### config.mk
export PLATFORM = ihp-sg13g2
export DESIGN_NAME = product_accumulator_flat
export DESIGN_NICKNAME = d
export VERILOG_FILES = /design/src/rtl/product_accumulator_if.sv /design/src/rtl/product_accumulator.sv /design/src/flat_wrapper.sv
export SDC_FILE = /design/constraint.sdc
export NUM_CORES = 1
export LEC_CHECK = 0
export CAP_MARGIN = 20
export CORE_MARGIN = 24
export CORE_UTILIZATION = 68
export DETAILED_ROUTE_END_ITERATION = 10
export DONT_BUFFER_PORTS = 1
export PLACE_DENSITY = 0.95
export SLEW_MARGIN = 20
export SYNTH_ARGS = -nofsm -noshare
export SYNTH_HDL_FRONTEND = slang
export SYNTH_SLANG_ARGS = --single-unit
### constraint.sdc
create_clock -name clk -period 2.9 [get_ports clk]
set_input_delay 0 -clock clk [delete_from_list [all_inputs] [get_ports clk]]
set_output_delay 0 -clock clk [all_outputs]
set_load 0.02 [all_outputs]
### src/rtl/product_accumulator_if.sv
// Product-in / result-out stream bundle for the accumulate stage.
// Latency: n/a (wires only).
// Backpressure: valid/ready on both the product and result sides.
interface product_accumulator_if #(
    parameter int N     = 5,
    parameter int ACC_W = 12
);
    logic             in_valid;
    logic             in_ready;
    logic [2*N-1:0]   in_product;
    logic             out_valid;
    logic             out_ready;
    logic [ACC_W-1:0] out_sum;
    logic             out_ovf;

    // Producer of products / consumer of results (multiplier + downstream side).
    modport master (
        output in_valid, in_product, out_ready,
        input  in_ready, out_valid, out_sum, out_ovf
    );

    // The accumulator itself.
    modport slave (
        input  in_valid, in_product, out_ready,
        output in_ready, out_valid, out_sum, out_ovf
    );
endinterface

### src/rtl/product_accumulator.sv
// Sums each group of TERMS signed products into one signed ACC_W-bit dot-product result.
// Latency: result registered one cycle after the group's last accepted product.
// Backpressure: in_ready = !out_valid | out_ready; a pending undrained result freezes the datapath.
// Optional: PRODUCT_ACCUMULATOR_SATURATE_EN clamps each add to the ACC_W range and reports a sticky
// group overflow on out_ovf; without it the sum wraps at ACC_W bits and out_ovf is tied 0.
module product_accumulator #(
    parameter int N     = 5,
    parameter int TERMS = 4,
    parameter int CNT_W = 2,
    parameter int ACC_W = 12
) (
    input  logic                   clk,
    input  logic                   rst_n,
    input  logic                   clear,
    output logic                   busy,
    product_accumulator_if.slave   bus
);
    localparam logic [CNT_W-1:0] LAST_CNT = CNT_W'(TERMS - 1);

    logic signed [ACC_W-1:0] acc;
    logic        [CNT_W-1:0] cnt;
    logic signed [ACC_W-1:0] term;
    logic signed [ACC_W-1:0] base;
    logic signed [ACC_W-1:0] sum;
    logic                    grp_ovf;
    logic                    accept;
    logic                    drain;
    logic                    last;
    logic        [ACC_W-1:0] out_sum_q;
    logic                    out_valid_q;

    assign bus.in_ready  = !out_valid_q || bus.out_ready;
    assign accept        = bus.in_valid && bus.in_ready;
    assign drain         = out_valid_q && bus.out_ready;
    // A cleared cycle consumes the product but never completes a group.
    assign last          = accept && !clear && (cnt == LAST_CNT);
    assign busy          = (cnt != '0);
    assign bus.out_valid = out_valid_q;
    assign bus.out_sum   = out_sum_q;

    // Sign-extend the incoming product and start each group from zero.
    always_comb begin
        term = ACC_W'($signed(bus.in_product));
        base = (cnt == '0) ? '0 : acc;
    end

`ifdef PRODUCT_ACCUMULATOR_SATURATE_EN
    localparam logic signed [ACC_W-1:0] MAX_V = {1'b0, {(ACC_W-1){1'b1}}};
    localparam logic signed [ACC_W-1:0] MIN_V = {1'b1, {(ACC_W-1){1'b0}}};

    logic signed [ACC_W:0] wide;
    logic                  step_ovf;
    logic                  ovf_acc;
    logic                  out_ovf_q;

    assign bus.out_ovf = out_ovf_q;

    // One guard bit catches the overflow; clamp to the nearer bound and fold into the sticky flag.
    always_comb begin
        wide     = (ACC_W+1)'(base) + (ACC_W+1)'(term);
        step_ovf = (wide[ACC_W] != wide[ACC_W-1]);
        sum      = wide[ACC_W-1:0];
        if (step_ovf) begin
            sum = wide[ACC_W] ? MIN_V : MAX_V;
        end
        grp_ovf  = ((cnt != '0) && ovf_acc) || step_ovf;
    end

    // Sticky overflow for the group in progress and the flag travelling with each result.
    always_ff @(posedge clk or negedge rst_n) begin
        if (!rst_n) begin
            ovf_acc   <= 1'b0;
            out_ovf_q <= 1'b0;
        end else begin
            if (clear || last) begin
                ovf_acc <= 1'b0;
            end else if (accept) begin
                ovf_acc <= grp_ovf;
            end
            if (last) begin
                out_ovf_q <= grp_ovf;
            end
        end
    end
`else
    // Plain two's-complement wrap; no overflow tracking exists in this build.
    always_comb begin
        sum     = base + term;
        grp_ovf = 1'b0;
    end

    assign bus.out_ovf = grp_ovf;
`endif

    // Group accumulator and term counter; clear aborts the group and discards any same-cycle product.
    always_ff @(posedge clk or negedge rst_n) begin
        if (!rst_n) begin
            acc <= '0;
            cnt <= '0;
        end else if (clear || last) begin
            acc <= '0;
            cnt <= '0;
        end else if (accept) begin
            acc <= sum;
            cnt <= cnt + 1'b1;
        end
    end

    // Result register: loads on the last term, otherwise holds; valid drops only on a drain with no refill.
    always_ff @(posedge clk or negedge rst_n) begin
        if (!rst_n) begin
            out_sum_q   <= '0;
            out_valid_q <= 1'b0;
        end else if (last) begin
            out_sum_q   <= sum;
            out_valid_q <= 1'b1;
        end else if (drain) begin
            out_valid_q <= 1'b0;
        end
    end
endmodule

### src/flat_wrapper.sv
// flat-port wrapper written by rule: the top's interface ports become plain ports
module product_accumulator_flat 
#(
    parameter int N     = 5,
    parameter int TERMS = 4,
    parameter int CNT_W = 2,
    parameter int ACC_W = 12
)
  (clk, rst_n, clear, busy, bus_in_valid, bus_in_product, bus_out_ready, bus_in_ready, bus_out_valid, bus_out_sum, bus_out_ovf);
  product_accumulator_if #(.N(N), .ACC_W(ACC_W)) bus_i ();
  input  logic clk;
  input  logic rst_n;
  input  logic clear;
  output logic busy;
  input wire logic [$bits(bus_i.in_valid)-1:0] bus_in_valid;
  input wire logic [$bits(bus_i.in_product)-1:0] bus_in_product;
  input wire logic [$bits(bus_i.out_ready)-1:0] bus_out_ready;
  output wire logic [$bits(bus_i.in_ready)-1:0] bus_in_ready;
  output wire logic [$bits(bus_i.out_valid)-1:0] bus_out_valid;
  output wire logic [$bits(bus_i.out_sum)-1:0] bus_out_sum;
  output wire logic [$bits(bus_i.out_ovf)-1:0] bus_out_ovf;
  assign bus_i.in_valid = bus_in_valid;
  assign bus_i.in_product = bus_in_product;
  assign bus_i.out_ready = bus_out_ready;
  assign bus_in_ready = bus_i.in_ready;
  assign bus_out_valid = bus_i.out_valid;
  assign bus_out_sum = bus_i.out_sum;
  assign bus_out_ovf = bus_i.out_ovf;
  product_accumulator #(.N(N), .TERMS(TERMS), .CNT_W(CNT_W), .ACC_W(ACC_W)) u_core (.clk(clk), .rst_n(rst_n), .clear(clear), .busy(busy), .bus(bus_i));
endmodule
==> reports/results.txt, run 1 <==
Clk Latency, worst-skew pair: 0.19 ns
clock skew: 0.00742 ns
Die Width: 121 um
Seq/Total Area, Yosys: 36.3%
CTS Buf Count: 5
endpoints failing setup: 0
largest net degree at the start of global routing: 28
Synth top area share: 36.3%
warnings from Yosys: 1
share of layout cells above drive strength 1: 3.20%
CTS tree: built
initial antenna violation count: 0
Crit. End Element: flip-flop
number of fill cells: 217
period utilization: 63.8%
Metal2 Usage GRT: 18.2%
Synth Cell Area: 3650 um2
GRT Total Usage: 6.95%
top post-synthesis cells by area: dfrbpq_1 (36%), o21ai_1 (7.0%), xnor2_1 (6.0%)
post_cts resized: 0
Min-Delay Startpoint: bus_in_product[5]
CTS max path bufs: 2
H-Tree Depth: 2
reg2reg start: u_core.cnt[0]
pwr dens: 249 nW/um2
Post-Route WL: 7380 um
Iter 0 DRT Violations: 165
Max-Cap Viols: 0
worst-path maximum fanout: 8
top achievable clock speed: 541 MHz
CP arrival: 1.92 ns
drt wl/cell: 26.3 um
Layout Area Growth over Synthesis: 5.67%
Metal3 WL: 3100 um
RD Place Congestion: 0.470
Startpoint Class: flip-flop
Gate Count Post-Synth: 266
Initial Util: 73.5%
most numerous cell in the Yosys netlist: o21ai_1
GR peak layer: Metal2
Ant. Diodes: 0
Post-synth top flop: dfrbpq_1
first-pass GRT wire length: 11,500 um
critical path class: flip-flop to flip-flop
Metal4 WL: 710 um
CTS sink count: 27
Post-CTS Setup Inserts: 0
Max rail drop VDD: 2.30 mV
Avg Inst Size Synth: 13.7 um2
RSZ-0062 raised after global routing: no
largest area contributor in the netlist: dfrbpq_1
DRC Markers: 0
routing usage on Metal3: 10.3%
DR vias: 2,011
min-delay worst type: input pin to flip-flop
Final Non-Filler Cells: 281
Core Rows: 18
Yosys reg bits: 27
setup TNS: 0 ns
vias per std cell: 7.16
Metal2 wire length: 3520 um
Slew Limit Fails: 0
Post-Syn Nets: 281
HPWL Detailed: 5320 um
total iterations of the first detailed-routing run: 4
PortBufs: 0
Synth cell types: 32
Worst-Margin Slew: 0.322 ns
Clock Tree Root: buf_4
final hold violations: 0
placed instance count: 260
outcome: finished, final reports clean
I/O pin cnt: 31
Slew HR: 87.2%
aggregate global routing overflow: 0
max-fanout violation count: 0
top post-synthesis cells by count: o21ai_1 (28), dfrbpq_1 (27), nor2_1 (27)
Tap Cells: 0
Clock Pin Slew Worst Setup and Hold Paths: 0.05 ns
Detail Route Antenna Nets: 0
start point of the critical path: u_core.cnt[0]
utilization after layout: 77.6%
vias in the first global route: 1,849
GR Util Metal4: 0.260%
core area: 4960 um2
Die H: 121 um
nets: 297
min cycle time layout: 1.85 ns
Pleak: 91.8 nW
Die Area: 14,700 um2
worst path required time: 2.98 ns
==> metal layers <==
| metal | up-vias | share of wire (%) |
|---|---|---|
| Metal4 | 5 | 9.6 |
| Metal1 | 965 | - |
| Metal2 | 902 | 48 |
| Metal5 | - | 0.58 |
| Metal3 | 139 | 42 |
==> layout by cell type (no fill, tap or decap) <==
cell	instances
tielo	1
nand4_1	4
buf_1	12
buf_4	5
a21oi_1	23
mux2_1	3
nor2_1	27
and2_1	8
a22oi_1	9
xnor2_1	15
nor2b_1	1
xor2_1	7
dlygate4sd3_1	11
nor4_1	2
nor3_1	7
or2_1	5
o21ai_1	28
nand2b_1	7
nand2_1	24
nor4_2	1
nand3b_1	3
nor2_2	1
a21oi_2	1
or4_1	2
inv_1	17
or3_1	3
dfrbpq_1	27
and3_1	3
a221oi_1	4
inv_2	1
a21o_1	8
and4_1	2
nand3_1	9
==> critical path, stage by stage, from the launching register on <==
cell	delay, ns
dfrbpq_1	0.28
nor2_2	0.12
buf_1	0.15
buf_1	0.15
nor4_1	0.26
nand2b_1	0.15
o21ai_1	0.08
and3_1	0.17
or4_1	0.25
a21oi_2	0.07
a22oi_1	0.07
==> path summary, 6_finish.rpt <==
check                                         endpoint  slack [ns]  depth (start not counted)
worst max-delay path            u_core.bus.out_sum[11]        1.05                         10
worst min-delay path             u_core.bus.out_sum[6]        0.02                          3
worst max register to register  u_core.bus.out_sum[11]        1.05                         10
worst min register to register          u_core.acc[11]        0.31                          2
max in group asynchronous        u_core.bus.out_sum[1]        1.85                          4
min in group asynchronous        u_core.bus.out_sum[2]        0.48                          2
==> cell families (layout without fill, tap and decap cells) <==
| family | count (synthesis) | in the layout | synth area share, % |
|---|---|---|---|
| simple gates | 109 | 109 | 26.8 |
| compound gates | 73 | 73 | 20.1 |
| buf+inv | 31 | 46 | 6.37 |
| flops | 27 | 27 | 36.3 |
| xor+xnor | 22 | 22 | 8.76 |
| mux | 3 | 3 | 1.49 |
| other cells | 1 | 1 | 0.199 |
==> final cells by class <==
cell class,instances,area (um2),share of cell area [%]
clock buffers,5,72.6,1.88
multi-input cells,207,2080,54.1
tie cells,1,7.26,0.188
flip-flops and latches,27,1320,34.3
repair buffers,23,267,6.92
clock inverters,1,5.44,0.141
inverters,17,94.3,2.45
==> report_power, final <==
group / switching, W / internal [W] / total, W
Sequential: 0.0000655 / 0.000584 / 0.000650
Clock: 0.0000790 / 0.0000649 / 0.000144
Combinational: 0.0000945 / 0.0000715 / 0.000166
==> timing repair <==
action / 4_1_cts / 5_1_grt
hold buffers: 10 / 1
endpoints found under the setup margin: 0 / 0
endpoints found under the hold margin: 44 / 1
==> state kept, by name, indices dropped and copies added (netlist names) <==
| signal | count |
|---|---|
| u_core.bus.out_valid | 1 |
| u_core.bus.out_sum | 12 |
| u_core.cnt | 2 |
| u_core.acc | 12 |
==> per-stage QoR <==
stage,power [W],setup WS [ns],hold slack (ns),area [um2]
floorplan,0.000770,1.45,0.0559,3650
global placement,0.000798,1.18,0.0605,3570
detailed placement,0.000804,1.09,0.0622,3570
CTS,0.000962,1.08,0.000787,3810
global route,0.00101,0.903,0.0203,3850
finish,0.000960,1.05,0.0206,3850
Note: power is estimated with default switching activity, not from simulation.
==> run 2: changes to the inputs <==
--- a/config.mk
+++ b/config.mk
@@ -7,10 +7,10 @@
 export LEC_CHECK = 0
 export CAP_MARGIN = 20
 export CORE_MARGIN = 24
-export CORE_UTILIZATION = 68
+export CORE_UTILIZATION = 57
 export DETAILED_ROUTE_END_ITERATION = 10
 export DONT_BUFFER_PORTS = 1
-export PLACE_DENSITY = 0.95
+export PLACE_DENSITY = 0.86
 export SLEW_MARGIN = 20
 export SYNTH_ARGS = -nofsm -noshare
 export SYNTH_HDL_FRONTEND = slang
==> constraint.sdc (replaced) <==
create_clock -name clk -period 1.7 [get_ports clk]
set_input_delay 0 -clock clk [delete_from_list [all_inputs] [get_ports clk]]
set_output_delay 0 -clock clk [all_outputs]
set_load 0.02 [all_outputs]
==> reports/results.txt, run 2 (synthesis gave the netlist of run 1 again) <==
RD Place Congestion: 0.450 (-4.3%)
nets: 304 (+2.4%)
WHS Path Cells: 3 (unchanged)
Detail Route Antenna Nets: 0 (unchanged)
Setup WS pre-CTS: 0.0507 ns (-1.04 ns)
Initial Util: 60.5% (-13 points)
PortBufs: 0 (unchanged)
Pleak: 151 nW (+64%)
Startpoint Class: flip-flop
Post-Route WL: 7060 um (-4.2%)
HPWL Detailed: 5170 um (-2.8%)
Min-Delay Startpoint: bus_in_valid
Iter 0 DRT Violations: 168 (+1.8%)
CTS tree: built
H-Tree Depth: 2 (unchanged)
vias per std cell: 6.60 (-7.8%)
setup TNS: 0 ns (unchanged)
CTS max path bufs: 2 (unchanged)
Final WS setup: 0.0638 ns (-0.987 ns)
start point of the critical path: u_core.acc[0]
core area: 6020 um2 (+21%)
flop2flop setup slack: 0.06 ns (-0.99 ns)
Slew HR: 87.4% (+0.27 points)
DR vias: 1,901 (-5.5%)
clock skew: 0.00448 ns (-0.00294 ns)
pwr dens: 419 nW/um2 (+68%)
total power: 0.00163 W (+70%)
Clock Tree Root: buf_4
Metal4 WL: 249 um (-65%)
Tap Cells: 0 (unchanged)
first-pass GRT wire length: 11,000 um (-4.1%)
DRC Markers: 0 (unchanged)
RSZ-0062 raised after global routing: yes
worst-path cell chain: nand3_1, a221oi_1, and4_1, o21ai_1, and3_2, or4_1, a21oi_2, a22oi_1
Metal3 WL: 2940 um (-5.4%)
CP max-delay cell: dfrbpq_1
CTS sink count: 27 (unchanged)
Internal: 0.00123 W (+71%)
final hold violations: 0 (unchanged)
outcome: finished, final reports clean
Worst R2R Path Depth: 8 (-2)
net load switching power: 0.000401 W (+68%)
endpoints failing setup: 0 (unchanged)
Layout Area Growth over Synthesis: 6.97%
Worst Hold Path EP: u_core.cnt[1]
aggregate global routing overflow: 0 (unchanged)
min-delay worst type: input pin to flip-flop
Crit. End Element: flip-flop
Core Rows: 20 (+2)
initial antenna violation count: 0 (unchanged)
Max rail drop VDD: 3.37 mV (+46%)
Die Area: 16,400 um2 (+11%)
Clock power frac: 15.0% (about the same)
sequential share of power: 67.8% (about the same)
I/O pin cnt: 31 (unchanged)
commonest non-fill, non-tap cell in the layout: o21ai_1
Slew Limit Fails: 0 (unchanged)
Clock Pin Slew Worst Setup and Hold Paths: 0.05 ns (about the same)
Crit Reg-Reg Endpoint: u_core.bus.out_sum[11]
Worst-Margin Slew: 0.316 ns (-0.00667 ns)
top achievable clock speed: 611 MHz (+13%)
share of layout cells above drive strength 1: 5.56% (+2.4 points)
Logic pwr share: 17.2% (about the same)
period utilization: 96.2% (+32 points)
Metal2 wire length: 3880 um (+10%)
Die H: 128 um (+5.6%)
Die Width: 128 um (+5.6%)
CP arrival: 1.71 ns (-0.21 ns)
Clk Latency, worst-skew pair: 0.20 ns (about the same)
total iterations of the first detailed-routing run: 4 (unchanged)
max-fanout violation count: 0 (unchanged)
min cycle time layout: 1.64 ns (-0.213 ns)
reg2reg start: u_core.acc[0]
Ant. Diodes: 0 (unchanged)
Max-Cap Viols: 0 (unchanged)
GRT Total Usage: 6.00% (-0.95 points)
utilization after layout: 64.8% (-13 points)
CTS Buf Count: 5 (unchanged)
Switching Share: 24.5% (-0.38 points)
most frequent cells in the layout: o21ai_1 (28), nor2_1 (27), dfrbpq_1 (25)
largest net degree at the start of global routing: 28 (unchanged)
drt wl/cell: 24.5 um (-6.6%)
vias in the first global route: 1,821 (-1.5%)
worst-path maximum fanout: 7 (-1)
worst path required time: 1.78 ns (-1.20 ns)
Crit path largest cell delay: 0.25 ns (-0.03 ns)
critical path class: flip-flop to flip-flop
==> run 2: changes by cell type in the layout (fill, tap and decap cells not counted), moves of 2 or more <==
cell and delta:
buf_2 +2, dfrbpq_1 -2, dlygate4sd3_1 -2, buf_1 +7
dfrbpq_2 +2
==> run 2: worst max path at each step <==
| stage | cells after the start | end | slack, ns |
|---|---|---|---|
| floorplan | 9 | u_core.bus.out_sum[11] | 0.25 |
| CTS | 8 | u_core.bus.out_sum[11] | 0.05 |
| global route | 8 | u_core.bus.out_sum[6] | -0.03 |
| global placement | 8 | u_core.bus.out_sum[6] | 0.15 |
| finish | 8 | u_core.bus.out_sum[11] | 0.06 |
| detailed placement | 8 | u_core.bus.out_sum[6] | 0.05 |
==> run 2: worst max-delay path: cells and delay by family, from the launching register on <==
kind               cells  cell delay (ns)
AOI/OAI and AO/OA      4             0.51
DFF                    1             0.25
and+or+nand+nor        4             0.76
==> run 2: power groups by stage <==
| stage | Clock, W | Combinational [W] | Sequential [W] |
|---|---|---|---|
| floorplan | 0 | 0.000220 | 0.00109 |
| global placement | 0 | 0.000241 | 0.00112 |
| detailed placement | 0 | 0.000248 | 0.00112 |
| CTS | 0.000252 | 0.000272 | 0.00111 |
| global route | 0.000275 | 0.000317 | 0.00112 |
| finish | 0.000245 | 0.000282 | 0.00111 |
==> run 2: metal layers <==
layer / global-route usage (%) / share of wire [%] / vias to the layer above
Metal5: 0 / 0 / -
Metal1: - / - / 982
Metal4: 0 / 3.5 / 0
Metal2: 15.8 / 55 / 868
Metal3: 8.98 / 42 / 51
==> run 2: final cells by class <==
| type | count | area (um2) |
|---|---|---|
| Inverter | 17 | 94.3 |
| Sequential cell | 27 | 1330 |
| Clock buffer | 5 | 72.6 |
| Clock inverter | 1 | 5.44 |
| Tie cell | 1 | 7.26 |
| Fill cell | 316 | 2120 |
| Timing Repair Buffer | 30 | 303 |
| Multi-Input combinational cell | 207 | 2090 |
==> run 2: stage by stage <==
| stage | hold slack, ns | instances | cell area, um2 |
|---|---|---|---|
| after floorplan | 0.0559 | 266 | 3650 |
| after global placement | 0.0580 | 264 | 3600 |
| after detailed placement | 0.0589 | 264 | 3600 |
| after CTS | 0.00416 | 279 | 3820 |
| after global routing | 0.00884 | 288 | 3900 |
| final | 0.00631 | 288 | 3900 |
==> run 2: what timing repair did <==
action | 4_1_cts | 5_1_grt
gates resized for setup | 0 | 5
setup buffers | 0 | 4
hold buffers | 9 | 0
endpoints found under the hold margin | 42 | 0
endpoints found under the setup margin | 0 | 10
==> run 3: changes to the inputs <==
--- a/config.mk
+++ b/config.mk
@@ -5,12 +5,14 @@
 export SDC_FILE = /design/constraint.sdc
 export NUM_CORES = 1
 export LEC_CHECK = 0
+export ABC_AREA = 1
 export CAP_MARGIN = 20
 export CORE_MARGIN = 24
-export CORE_UTILIZATION = 57
+export CORE_UTILIZATION = 56
 export DETAILED_ROUTE_END_ITERATION = 10
 export DONT_BUFFER_PORTS = 1
 export PLACE_DENSITY = 0.86
+export SETUP_SLACK_MARGIN = 0.15
 export SLEW_MARGIN = 20
 export SYNTH_ARGS = -nofsm -noshare
 export SYNTH_HDL_FRONTEND = slang
==> constraint.sdc (replaced) <==
create_clock -name clk -period 1.7 [get_ports clk]
set_input_delay 0.085 -clock clk [delete_from_list [all_inputs] [get_ports clk]]
set_output_delay 0.085 -clock clk [all_outputs]
set_load 0.02 [all_outputs]
==> reports/results.txt, run 3 <==
outcome: finished, final reports clean
Crit path largest cell delay: 0.20 ns (-0.05 ns)
setup TNS: 0 ns (unchanged)
most numerous cell in the Yosys netlist: nand2_1
GRT Total Usage: 5.42% (-0.58 points)
Pleak: 120 nW (-21%)
Slew HR: 90.5% (+3.1 points)
top post-synthesis cells by count: nand2_1 (31), dfrbpq_1 (27), inv_1 (25)
top post-synthesis cells by area: dfrbpq_1 (47%), nand2_1 (8.0%), mux2_1 (5.8%)
Crit. End Element: flip-flop
Max-Cap Viols: 0 (unchanged)
I/O pin cnt: 31 (unchanged)
worst-path maximum fanout: 5 (-2)
DRC Markers: 0 (unchanged)
Ant. Diodes: 0 (unchanged)
first-pass GRT wire length: 8380 um (-24%)
CP arrival: 1.74 ns (+0.03 ns)
largest area contributor in the netlist: dfrbpq_1
Synth top area share: 47.1% (+11 points)
Seq/Total Area, Yosys: 47.1% (+11 points)
HPWL Detailed: 3800 um (-27%)
H-Tree Depth: 2 (unchanged)
WHS Path Cells: 2 (-1)
Tap Cells: 0 (unchanged)
endpoints failing setup: 0 (unchanged)
top achievable clock speed: 604 MHz (-1.2%)
placed instance count: 190 (-28%)
CP max-delay cell: dfrbpq_2
most frequent cells in the layout: buf_1 (34), nand2_1 (30), inv_1 (26)
placed inst area: 2820 um2 (-22%)
worst path required time: 1.78 ns (about the same)
nets: 243 (-20%)
worst-path cell chain: nor2_2, nor2b_2, nand2_2, o21ai_1, buf_1, buf_1, buf_1, buf_1, buf_1, buf_1, buf_1, buf_1, buf_1, buf_1, buf_1, xor2_1, mux2_1
Die Area: 14,100 um2 (-14%)
Crit Reg-Reg Endpoint: u_core.bus.out_sum[2]
CTS tree: built
Avg Inst Size Synth: 15.1 um2 (+10%)
initial antenna violation count: 0 (unchanged)
Final Cell Area: 3160 um2 (-19%)
Layout Area Growth over Synthesis: 12.6%
final hold violations: 0 (unchanged)
cell repeated most along the worst path: buf_1
Iter 0 DRT Violations: 81 (-52%)
PortBufs: 0 (unchanged)
Clk Latency, worst-skew pair: 0.20 ns (about the same)
Die H: 119 um (-7.1%)
aggregate global routing overflow: 0 (unchanged)
Synth Cell Area: 2810 um2 (-23%)
post-synthesis mux area share: 5.81% (+4.3 points)
main combinational cell family by area after synthesis: simple AND/OR/NAND/NOR gates
clock skew: 0.00371 ns (-0.000763 ns)
crit-path leading delay family: buffers and inverters
core area: 4800 um2 (-20%)
simple-gate share of the synthesized area: 26.3% (-0.43 points)
RD Place Congestion: 0.489 (+8.6%)
commonest non-fill, non-tap cell in the layout: buf_1
Worst Hold Path EP: u_core.bus.out_sum[9]
Final Non-Filler Cells: 227 (-21%)
reg2reg start: u_core.cnt[1]
Startpoint Class: flip-flop
min-delay worst type: input pin to flip-flop
Clock Tree Root: buf_4
Worst R2R Path Depth: 17 (+9)
flop2flop setup slack: 0.04 ns (-0.02 ns)
Gate Count Post-Synth: 186 (-30%)
RSZ-0062 raised after global routing: yes
vias per std cell: 5.91 (-11%)
Yosys reg bits: 27 (unchanged)
Die Width: 119 um (-7.1%)
Post-Syn Nets: 201 (-28%)
Max rail drop VDD: 3.66 mV (+8.7%)
Slew Limit Fails: 0 (unchanged)
compound-cell area share of the yosys netlist: 6.58% (-14 points)
CTS Buf Count: 5 (unchanged)
Worst-Margin Slew: 0.239 ns (-0.0767 ns)
total iterations of the first detailed-routing run: 4 (unchanged)
pwr dens: 457 nW/um2 (+9.1%)
CTS sink count: 27 (unchanged)
Core Rows: 18 (-10%)
Clock Pin Slew Worst Setup and Hold Paths: 0.05 ns (about the same)
largest net degree at the start of global routing: 23 (-18%)
CTS max path bufs: 2 (unchanged)
Post-synth top flop: dfrbpq_1
max-fanout violation count: 0 (unchanged)
drt wl/cell: 24.3 um (-1.1%)
DR vias: 1,341 (-29%)
min cycle time layout: 1.66 ns (+0.0194 ns)
Min-Delay Startpoint: clear
Synth cell types: 25 (-22%)
share of layout cells above drive strength 1: 12.8% (+7.2 points)
Detail Route Antenna Nets: 0 (unchanged)
vias in the first global route: 1,286 (-29%)
warnings from Yosys: 1 (unchanged)
Post-Route WL: 5510 um (-22%)
period utilization: 97.4% (+1.1 points)
total power: 0.00145 W (-11%)
XOR/XNOR Fraction of Synth Area: 7.23% (-1.5 points)
crit path buf inv count: 11 (+11)
critical path class: flip-flop to flip-flop
Initial Util: 58.5% (-2.0 points)
-- run 3: cell type report --
class	instances	area [um2]
clock buffers	5	72.6
clock inverters	1	5.44
fillers	232	1640
inverters	25	136
multi-input cells	129	1300
flip-flops and latches	27	1330
tie cells	1	7.26
repair buffers	39	314
-- run 3: power by group --
| part | total (W) | switching (W) | internal (W) |
|---|---|---|---|
| registers | 0.00102 | 0.0000606 | 0.000959 |
| clock network | 0.000252 | 0.000141 | 0.000111 |
| logic | 0.000175 | 0.0000990 | 0.0000755 |
| total | 0.00145 | 0.000301 | 0.00114 |
-- run 3: metrics by stage --
step | util (%) | hold WS, ns | setup WS, ns
floorplan | - | 0.182 | 0.248
global placement | 58.7 | 0.200 | 0.157
detailed placement | 58.7 | 0.201 | 0.0551
CTS | 64.0 | 0.00600 | 0.144
global route | 65.9 | 0.0684 | -0.0588
finish | 65.9 | 0.0694 | 0.0445
-- run 3: worst max path at each step --
stage | startpoint | to | slack, ns | cells after the start
final | u_core.cnt[1] | u_core.bus.out_sum[2] | 0.04 | 17
after global placement | u_core.cnt[0] | u_core.bus.out_sum[10] | 0.16 | 20
after CTS | u_core.cnt[1] | u_core.bus.out_sum[2] | 0.14 | 17
after floorplan | u_core.cnt[0] | u_core.acc[10] | 0.25 | 20
after detailed placement | u_core.cnt[0] | u_core.acc[10] | 0.06 | 20
after global routing | u_core.acc[1] | u_core.acc[2] | -0.06 | 18
-- run 3: timing repair --
action / 4_1_cts / 5_1_grt
resized for setup: 6 / 1
setup buffers: 18 / 6
hold buffers: 2 / 1
setup endpoints to repair: 9 / 12
pin swaps: 4 / 9
hold endpoints to repair: 22 / 1
-- run 3: worst register-to-register path: stages (launching register included) --
cell and delay [ns]:
dfrbpq_2 0.20, nor2_2 0.06, nor2b_2 0.07, nand2_2 0.07, o21ai_1 0.11, buf_1 0.09
buf_1 0.07, buf_1 0.07, buf_1 0.06, buf_1 0.06, buf_1 0.06, buf_1 0.07
buf_1 0.06, buf_1 0.07, buf_1 0.08, buf_1 0.08, xor2_1 0.13, mux2_1 0.12
-- run 3: per-layer routing --
layer | up-vias | GRT usage (%) | wire (um) | share of wire (%)
Metal5 | - | 0 | 0 | 0
Metal4 | 0 | 0.0670 | 192 | 3.5
Metal3 | 46 | 7.53 | 2130 | 39
Metal2 | 606 | 15.0 | 3180 | 58
Metal1 | 689 | - | - | -
-- run 3: cells by family (layout without fill, tap and decap cells) --
group / Yosys count / after routing
simple gates: 86 / 86
buf+inv: 29 / 70
flops: 27 / 27
compound gates: 20 / 20
xor+xnor: 14 / 14
mux: 9 / 9
other cells: 1 / 1
